--- config.mk ---
export PLATFORM = asap7
export DESIGN_NAME = fetch_stage
export DESIGN_NICKNAME = d
export VERILOG_FILES = /design/src/rtl/fetch_stage.sv
export SDC_FILE = /design/constraint.sdc
export NUM_CORES = 1
export LEC_CHECK = 0
export BUFFER_PORTS_ARGS = -buffer_cell BUFx2_ASAP7_75t_R
export CORE_AREA = 1 1 13.7 13.9
export CORNER = TC
export DETAILED_ROUTE_END_ITERATION = 8
export DIE_AREA = 0 0 14.7 14.9
export PLACE_DENSITY = 0.87
export SLEW_MARGIN = 5
export SYNTH_ARGS = -nofsm -noshare
export SYNTH_HDL_FRONTEND = slang
export SYNTH_SLANG_ARGS = --single-unit
--- constraint.sdc ---
# times in ps, capacitances in fF
create_clock -name CLK -period 560 [get_ports CLK]
set_input_delay 56 -clock CLK [delete_from_list [all_inputs] [get_ports CLK]]
set_output_delay 56 -clock CLK [all_outputs]
set_load 5 [all_outputs]
--- src/rtl/fetch_stage.sv ---
// fetch_stage -- instruction-fetch stage of the pipelined MIPS datapath.
//
// Owns the PC, issues instruction-memory reads and produces the IF/ID latch.
// The latch is a flat 96-bit vector packed as IF_ID_t:
//   if_id[95:64] = imemload, if_id[63:32] = pc, if_id[31:0] = pc4
//
// Ports:
//   CLK, RST        clock (rising edge), asynchronous active-high reset
//   ihit, imemload  instruction memory response
//   imemREN         instruction read request
//   imemaddr        read address (always the current PC)
//   stall           hold the IF/ID latch (decode cannot accept)
//   flush           squash the IF/ID latch
//   redirect        load redirect_pc (word aligned) into the PC
//   halt            stop fetching until reset
//   if_id           IF/ID latch contents
//   if_id_valid     latch holds a real instruction
//
// Optional feature: define FETCH_SKID_EN to add a one-entry skid buffer and
// the HOLD state, so a word arriving during a stall is kept rather than
// refetched. Without it, imemREN drops during a stall and the word is
// refetched once the stall clears.
module fetch_stage #(
  parameter logic [31:0] PC_INIT = 32'h0000_0000
) (
  input  logic        CLK,
  input  logic        RST,
  input  logic        ihit,
  input  logic [31:0] imemload,
  output logic        imemREN,
  output logic [31:0] imemaddr,
  input  logic        stall,
  input  logic        flush,
  input  logic        redirect,
  input  logic [31:0] redirect_pc,
  input  logic        halt,
  output logic [95:0] if_id,
  output logic        if_id_valid
);

`ifdef FETCH_SKID_EN
  typedef enum logic [1:0] {FETCH, HOLD, HALTED} state_t;
`else
  typedef enum logic [1:0] {FETCH, HALTED} state_t;
`endif

  state_t      state;
  logic [31:0] pc;
  logic [31:0] pc4;
`ifdef FETCH_SKID_EN
  logic [95:0] skid;
`endif

  // The low two bits of a redirect target are discarded.
  logic unused_redirect_lsbs;
  assign unused_redirect_lsbs = ^redirect_pc[1:0];

  assign pc4      = pc + 32'd4;
  assign imemaddr = pc;

`ifdef FETCH_SKID_EN
  assign imemREN = (state == FETCH);
`else
  assign imemREN = (state == FETCH) && !stall;
`endif

  always_ff @(posedge CLK or posedge RST) begin
    if (RST) begin
      state       <= FETCH;
      pc          <= PC_INIT;
      if_id       <= '0;
      if_id_valid <= 1'b0;
`ifdef FETCH_SKID_EN
      skid        <= '0;
`endif
    end else if (halt) begin
      state       <= HALTED;
      if_id       <= '0;
      if_id_valid <= 1'b0;
`ifdef FETCH_SKID_EN
      skid        <= '0;
`endif
    end else if (state != HALTED) begin
      if (redirect) begin
        // Same-cycle ihit is wrong-path and dropped; the latch is only
        // cleared by an accompanying flush, otherwise it obeys stall.
        pc    <= {redirect_pc[31:2], 2'b00};
        state <= FETCH;
`ifdef FETCH_SKID_EN
        skid  <= '0;
`endif
        if (flush) begin
          if_id       <= '0;
          if_id_valid <= 1'b0;
        end else if (!stall) begin
          if_id_valid <= 1'b0;
        end
      end else if (flush) begin
        // The arriving word is dropped and the PC left in place so the
        // next fetch re-reads it.
        if_id       <= '0;
        if_id_valid <= 1'b0;
        state       <= FETCH;
`ifdef FETCH_SKID_EN
        skid        <= '0;
`endif
      end else if (stall) begin
`ifdef FETCH_SKID_EN
        if (state == FETCH && ihit) begin
          skid  <= {imemload, pc, pc4};
          pc    <= pc4;
          state <= HOLD;
        end
`endif
      end else begin
`ifdef FETCH_SKID_EN
        if (state == HOLD) begin
          if_id       <= skid;
          if_id_valid <= 1'b1;
          skid        <= '0;
          state       <= FETCH;
        end else
`endif
        if (ihit) begin
          if_id       <= {imemload, pc, pc4};
          if_id_valid <= 1'b1;
          pc          <= pc4;
        end else begin
          if_id_valid <= 1'b0;
        end
      end
    end
  end

endmodule
## Word level (Yosys, flattened, before mapping)

Index checks and enable logic that the tools add are counted.

- Word-level logic and storage cells: 45
- Input port bits: 71
- Output and inout bits: 130
- Register bits: 131

- Add/sub/neg operators: 1
- Multiplexer cells: 23
- Reductions and logical operators: 11
- Eq/ne operators: 5
- Bitwise logic cells: 1

Operator list:

| cell | count |
|---|---|
| $mux 96 | 7 |
| $mux 32 | 4 |
| $add 32x3->32 const B | 1 |
| $mux 1 | 8 |
| $mux 2 | 4 |
| $ne 2x1->1 const B | 3 |
| $reduce_bool 3->1 | 2 |
| $reduce_and 5->1 | 1 |
| $reduce_and 2->1 | 2 |
| $reduce_and 4->1 | 1 |
| $reduce_bool 2->1 | 2 |
| $ne 3x1->1 const B | 1 |
| $ne 3x2->1 const B | 1 |
| $logic_not 2->1 | 1 |
| $logic_and 1x1->1 | 1 |
| $logic_not 1->1 | 1 |
| $not 1->1 | 1 |

## Depth between registers and ports, before layout

Gate-level depths: netlist of run 1.

- Word-level depth: 7
- Depth in mapped cells: 8
- Depth with buffers taken out: 6

## Worst setup path after synthesis of run 1

OpenSTA, ideal clock, no wires.

- Path type: register to register
- Start point: register pc[4] (netlist: imemaddr[4])
- End point: register pc[24] (netlist: imemaddr[24])
- Clock period less this slack: 358.2 ps
- Data required time: 537.8 ps
- Data arrival time: 336.0 ps
- Library setup time: 22.2 ps
- Stages on the path, launching flop included: 8
- Setup slack: 201.8 ps
- Buffers on the path: 2
- Cells stage by stage: DFFASRHQNx1 -> OR4x1 -> BUFx3 -> OR5x1 -> OR4x1 -> BUFx3 -> OAI21x1 -> AND4x1

- Longest elaborated chain between the ends: 5

RTL lines:

| what | line | RTL |
|---|---|---|
| from (decl) | 48 | `logic [31:0] pc;` |
| from (signal assigned) | 87 | `pc <= {redirect_pc[31:2], 2'b00};` |
| from (signal assigned) | 127 | `pc <= pc4;` |
| $add 32x3->32 | 58 | `assign pc4 = pc + 32'd4;` |
| $mux 32 | 124 | `if (ihit) begin` |
| $mux 32 | 107 | `end else if (stall) begin` |
| $mux 32 | 98 | `end else if (flush) begin` |
| $mux 32 | 84 | `if (redirect) begin` |

Every way passes these cells. The select of a mux whose other input is x is not followed.
A chain may end at the register's enable or synchronous reset.

## Final worst setup path of run 1

- Start point: register pc[3] (netlist: imemaddr[3])
- End point: register if_id[31]

- Longest elaborated chain between the ends: 7

RTL lines:

| what | line | RTL |
|---|---|---|
| $add 32x3->32 | 58 |  |
| $mux 96 | 124 |  |
| $mux 96 | 107 |  |
| $mux 96 | 98 |  |
| $mux 96 | 84 |  |
| $mux 96 | 83 | `end else if (state != HALTED) begin` |
| $mux 96 | 76 | `end else if (halt) begin` |
| to (signal assigned) | 125 | `if_id <= {imemload, pc, pc4};` |
| to (decl) | 37 | `output logic [95:0] if_id,` |

Every way passes these cells. The select of a mux whose other input is x is not followed.

==> flow_metrics.env, run 1 <==
export IMPL_fp_dieW_um=14.7
export IMPL_grt_pass1_wl_mm=3.53
export IMPL_end_kind="register"
export IMPL_viasPerCell=7.26
export IMPL_clock_sinks=124
export IMPL_synth_area_um2=91.6
export IMPL_period_share=0.768
export IMPL_worst_pin_slew_ps=271
export IMPL_crit_fanout=25
export IMPL_numCtsBuffers=17
export IMPL_synth_seq_cells=124
export IMPL_fin_worst_skew_ps=5.26
export IMPL_timing_fmax_mhz=2320
export IMPL_timing_final_hold_violations=0
export IMPL_cpPeakStageDelay_ps=90
export IMPL_core_area_um2=160
export IMPL_hold_depth=4
export IMPL_cpMostUsedCell="OR4x1"
export IMPL_final_core_util=0.734
export IMPL_first_pass_iters=4
export IMPL_wl_mm=2.24
export IMPL_status="finished, final reports clean"
export IMPL_syn_to_final_growth_pct=28.5
export IMPL_ir_worst_vdd_uv=2310
export IMPL_fillers=800
export IMPL_grt_max_degree=116
export IMPL_yosysMostFrequentCell="INVx1"
export IMPL_cp_data_required_time_ps=634
export IMPL_worst_hold_slack_ps=8.60
export IMPL_yosysWarnings=1
export IMPL_grt_pass1_vias=7100
export IMPL_ctsRootBufferMaster="BUFx4"
export IMPL_finalSetupViolations=0
export IMPL_drv_slew=0
export IMPL_yosys_area_top_type="DFFASRHQNx1"
export IMPL_die_h_um=14.9
export IMPL_io_pins=201
export IMPL_reg2reg_depth=6
export IMPL_via_count=7740
export IMPL_postSynthCellCount=639
export IMPL_regArea_um2=47.0
export IMPL_cts_resized=0
export IMPL_power_density_nw_per_um2=3900
export IMPL_overflow=0
export IMPL_clk_pin_slew_ps=15
export IMPL_holdPathEnd="imemaddr[12]"
export IMPL_setup_tns_final_ps=0
export IMPL_insertion_delay_ps=83
export IMPL_dpl_cell_area_um2=110
export IMPL_synth_flop_cell="DFFASRHQNx1"
export IMPL_critical_path_buf_inv_count=1
export IMPL_cts_tree="done"
export IMPL_ant_nets=0
export IMPL_port_buffer_count=192
export IMPL_synth_cell_type_count=32
export IMPL_async_reset_ff_frac=1.00
export IMPL_cp_slowest_cell="DFFASRHQNx1"
export IMPL_power_total_mw=0.459
export IMPL_regToRegSetupSlack_ps=130
export IMPL_synth_area_leaders="DFFASRHQNx1 (51%), AO32x1 (12%), INVx1 (6.4%), BUFx2 (4.2%), OR3x1 (3.1%)"
export IMPL_cts_path_max_buffers=2
export IMPL_drive_above_1_share=0.318
export IMPL_min_path_type="primary input to register"
export IMPL_fin_area_um2=118
export IMPL_yosysSeqAreaShare=0.513
export IMPL_synth_top_cell_area_share=0.513
export IMPL_cts_htree_levels=4
export IMPL_num_rows=47
export IMPL_crit_family="simple AND/OR/NAND/NOR gates"
export IMPL_drt_initial_drc_count=322
export IMPL_synthTopCellsByCount="INVx1 (133), DFFASRHQNx1 (124), AO32x1 (95)"
export IMPL_relSlewSlack=0.153
export IMPL_min_delay_start="redirect_pc[12]"
export IMPL_routabilityCongestion=0.581
export IMPL_multi_input_area_um2=34.3
export IMPL_period_needed_ps=430
export IMPL_worstSetupPathType="register to register"
export IMPL_p_leak_nw=89.1
export IMPL_post_drt_wl_per_cell_um=2.11
export IMPL_antenna_cells=0
export IMPL_rsz0062_at_grt="false"
export IMPL_syn_avg_cell_area_um2=0.143
export IMPL_groute_usage_overall=0.124
export IMPL_timing_rr_end="if_id[31]"
export IMPL_cp_arrival_ps=504
export IMPL_dpl_hpwl_mm=1.47
export IMPL_drc=0
export IMPL_start_util=0.571
export IMPL_critPathLaunchType="register"
export IMPL_nNetsFinal=1030
export IMPL_die_area_um2=219
export IMPL_path_cells="OR4x1 > OR5x1 > OR4x1 > BUFx3 > OR3x1 > AO32x1"
export IMPL_rr_startpoint="imemaddr[3]"
export IMPL_cap_viol_max_count=0
==> worst max-delay path by stage <==
stage | start | to | cells past startpoint
finish | imemaddr[3] | if_id[31] | 6
global route | imemaddr[3] | if_id[31] | 6
CTS | imemaddr[3] | if_id[31] | 6
detailed placement | imemaddr[3] | imemaddr[24] | 6
global placement | imemaddr[3] | if_id[31] | 6
floorplan | RST | if_id[10] | 1
==> where the power goes <==
part | switching, mW | leakage [nW] | internal [mW]
Clock | 0.116 | 7.11 | 0.156
Sequential | 0.0000501 | 18.0 | 0.147
Combinational | 0.0266 | 64.0 | 0.0137
Total | 0.143 | 89.1 | 0.316
==> state kept, by name, indices dropped and copies added (netlist names) <==
name / flops
if_id: 92
if_id_valid: 1
imemaddr: 30
state: 1
==> final cells by class <==
cell class / count / area share
inverters: 133 / 0.0499
multi-input cells: 322 / 0.291
tie cells: 130 / 0.0483
clock inverters: 12 / 0.00892
flip-flops and latches: 124 / 0.399
well taps: 94 / 0.0233
clock buffers: 20 / 0.0336
repair buffers: 231 / 0.145
==> stage by stage <==
step                instances  worst slack (ps)
finish                   1066               130
global route             1066               122
CTS                      1066               136
detailed placement       1000               139
global placement         1000               144
floorplan                 767               171
==> timing repair <==
item | CTS | global route
hold endpoints to repair | 34 | 0
hold buffers | 34 | 0
setup endpoints to repair | 0 | 0
setup buffers | 0 | 0
==> cells by family (layout without fill, tap and decap cells) <==
| logic type | count (synthesis) | count (layout) | synth area share |
|---|---|---|---|
| AO/OA/AOI/OAI | 183 | 183 | 0.229 |
| XOR/XNOR | 5 | 5 | 0.00892 |
| buffers and inverters | 191 | 396 | 0.111 |
| flip-flops | 124 | 124 | 0.513 |
| other | 2 | 130 | 0.000955 |
| AND/OR/NAND/NOR | 134 | 134 | 0.137 |
==> layout by cell type, fill, tap and decap left out, types with 16 or more instances in the layout <==
master       netlist  final
INVx1            133    131
AND2x2            17     17
DFFASRHQNx1      124    124
TIEHIx1            1    124
NAND2x1           24     24
AO32x1            95     95
AO21x1            28     28
BUFx10             0     18
OR4x1             16     16
OR3x1             32     32
OAI21x1           19     19
BUFx2             53    226
==> worst min-delay path, cell delays in order <==
cell	delay (ps)
BUFx2	15
NAND2x1	8
AO21x1	19
OAI21x1	8
==> routing by layer <==
layer,vias up,GRT usage,routed length (µm)
M7,-,0,0
M6,0,0,0
M5,0,0.0428,99
M4,121,0.0445,338
M3,713,0.247,1110
M2,4147,0.274,693
M1,2759,-,-
Note: power is estimated with default switching activity, not from simulation.
==> run 2: changes to the inputs <==
CORE_AREA = 1 1 15 15.2   (was 1 1 13.7 13.9)
DIE_AREA = 0 0 16 16.2   (was 0 0 14.7 14.9)
PLACE_DENSITY = 0.77   (was 0.87)
clock period = 360 ps   (was 560 ps; I/O delays follow)
==> run 2 against run 1 <==
- clock skew is 0.37 ps lower
- critical endpoint unchanged
- worst hold slack worse by 2.9 ps
- die area is 18% higher
- via count is 2.4% higher
- cell area is 6.3% higher
- largest power group unchanged
==> flow_metrics.env, run 2 (same netlist as run 1, synthesis figures left out) <==
export IMPL_status="finished, final reports clean"
export IMPL_holdPathEnd="if_id[9]"
export IMPL_drive_above_1_share=0.374
export IMPL_drt_initial_drc_count=307
export IMPL_fin_worst_skew_ps=4.89
export IMPL_critical_path_buf_inv_count=1
export IMPL_critPathLaunchType="register"
export IMPL_post_drt_wl_per_cell_um=2.00
export IMPL_ant_nets=0
export IMPL_final_common_cell="BUFx2"
export IMPL_numCtsBuffers=17
export IMPL_largest_reg_flops=92
export IMPL_postCtsSetupRepairBufs=0
export IMPL_io_pins=201
export IMPL_p_int_mw=0.519
export IMPL_first_pass_iters=4
export IMPL_path_cells="OR3x1 > OR5x1 > OR4x1 > BUFx6f > OR3x1 > AO32x1"
export IMPL_worst_pin_slew_ps=218
export IMPL_power_total_mw=0.733
export IMPL_power_clock_fraction=0.585
export IMPL_crit_fanout=25
export IMPL_m3_length_mm=1.14
export IMPL_period_share=0.921
export IMPL_rr_startpoint="imemaddr[8]"
export IMPL_routabilityCongestion=0.553
export IMPL_fp_dieW_um=16
export IMPL_crit_family="simple AND/OR/NAND/NOR gates"
export IMPL_regMostFlops="if_id"
export IMPL_die_area_um2=259
export IMPL_power_density_nw_per_um2=5860
export IMPL_cts_path_max_buffers=2
export IMPL_m2_length_um=804
export IMPL_reg2reg_depth=6
export IMPL_cts_tree="done"
export IMPL_clk_pin_slew_ps=14
export IMPL_fillers=1025
export IMPL_syn_to_final_growth_pct=36.6
export IMPL_nNetsFinal=1118
export IMPL_cap_viol_max_count=0
export IMPL_core_area_um2=196
export IMPL_ir_worst_vdd_uv=3180
export IMPL_dpl_worst_slack_ps=32.7
export IMPL_cp_data_required_time_ps=434
export IMPL_cpMostUsedCell="OR3x1"
export IMPL_wl_mm=2.33
export IMPL_cp_slowest_cell="OR5x1"
export IMPL_cp_arrival_ps=405
export IMPL_switchingPower_mw=0.214
export IMPL_worst_hold_slack_ps=5.67
export IMPL_drc=0
export IMPL_wl_m4_um=279
export IMPL_via_count=7927
export IMPL_timing_fmax_mhz=3020
export IMPL_setup_tns_final_ps=0
export IMPL_ctsRootBufferMaster="BUFx4"
export IMPL_overflow=0
export IMPL_grt_pass1_vias=7426
export IMPL_placed_cells=1038
export IMPL_timing_final_hold_violations=0
export IMPL_swShare=0.292
export IMPL_regToRegSetupSlack_ps=28
export IMPL_die_h_um=16.2
export IMPL_rsz0062_at_grt="false"
export IMPL_pwr_share_comb=0.102
export IMPL_period_needed_ps=332
export IMPL_start_util=0.468
export IMPL_groute_usage_overall=0.109
export IMPL_insertion_delay_ps=82
export IMPL_cts_htree_levels=4
export IMPL_viasPerCell=6.82
export IMPL_setup_ws_ps=28.4
export IMPL_timing_rr_end="if_id[31]"
export IMPL_cts_resized=0
export IMPL_grt_pass1_wl_mm=3.69
export IMPL_port_buffer_count=192
export IMPL_drv_slew=0
export IMPL_end_kind="register"
export IMPL_antenna_cells=0
export IMPL_clock_sinks=124
export IMPL_grt_max_degree=94
export IMPL_min_path_type="primary input to register"
export IMPL_finalSetupViolations=0
export IMPL_p_leak_nw=99.3
export IMPL_min_delay_start="halt"
export IMPL_cpPeakStageDelay_ps=68
export IMPL_dpl_hpwl_mm=1.58
export IMPL_hold_depth=4
export IMPL_fin_cells=1163
export IMPL_seq_power_share=0.313
export IMPL_worstSetupPathType="register to register"
export IMPL_relSlewSlack=0.318
export IMPL_num_rows=52
export IMPL_final_cell_mix="BUFx2 (287), INVx1 (131), DFFASRHQNx1 (124), TIEHIx1 (124), AO32x1 (95)"
-- run 2: repair_timing --
item	in CTS	in global routing
endpoints found under the setup margin	0	0
hold buffers	94	0
endpoints found under the hold margin	94	0
-- run 2: final cells by class --
type                       count  area, µm²  area share
timing repair buffer         319       24.1       0.193
multi-input combinational    322       34.3       0.274
tie                          130       5.69      0.0455
inverter                     133       5.88      0.0470
sequential                   124       47.0       0.376
tap                          104       3.03      0.0243
clock buffer                  23       4.40      0.0352
clock inverter                 8      0.671     0.00536
-- run 2: worst min-delay path: cells and delay by family --
kind	cells	cell delay (ps)
buf+inv	2	33
compound gates	2	30
-- run 2: worst max path at each step --
| stage | startpoint | end | cells after the start |
|---|---|---|---|
| finish | imemaddr[8] | if_id[31] | 6 |
| detailed placement | imemaddr[8] | if_id[18] | 6 |
| floorplan | imemaddr[4] | imemaddr[24] | 7 |
| global placement | imemaddr[8] | if_id[18] | 6 |
| global route | imemaddr[6] | if_id[31] | 6 |
| CTS | imemaddr[8] | imemaddr[18] | 6 |
-- run 2: power by group through the flow --
stage               clock [mW]  sequential [mW]  combinational [mW]
finish                   0.429            0.229              0.0745
global route             0.447            0.229              0.0790
CTS                      0.433            0.229              0.0737
detailed placement           0            0.235              0.0565
global placement             0            0.235              0.0561
floorplan                    0            0.235              0.0397
-- run 2: layer usage --
metal | part of all wire | GRT usage
M2 | 0.35 | 0.247
M3 | 0.49 | 0.218
M4 | 0.12 | 0.0377
M5 | 0.043 | 0.0333
M6 | 0 | 0
M7 | 0 | 0
-- run 2: through the flow --
stage	util	cell area (µm²)
detailed placement	0.578	113
finish	0.639	125
global route	0.639	125
global placement	0.578	113
floorplan	-	97.2
CTS	0.639	125
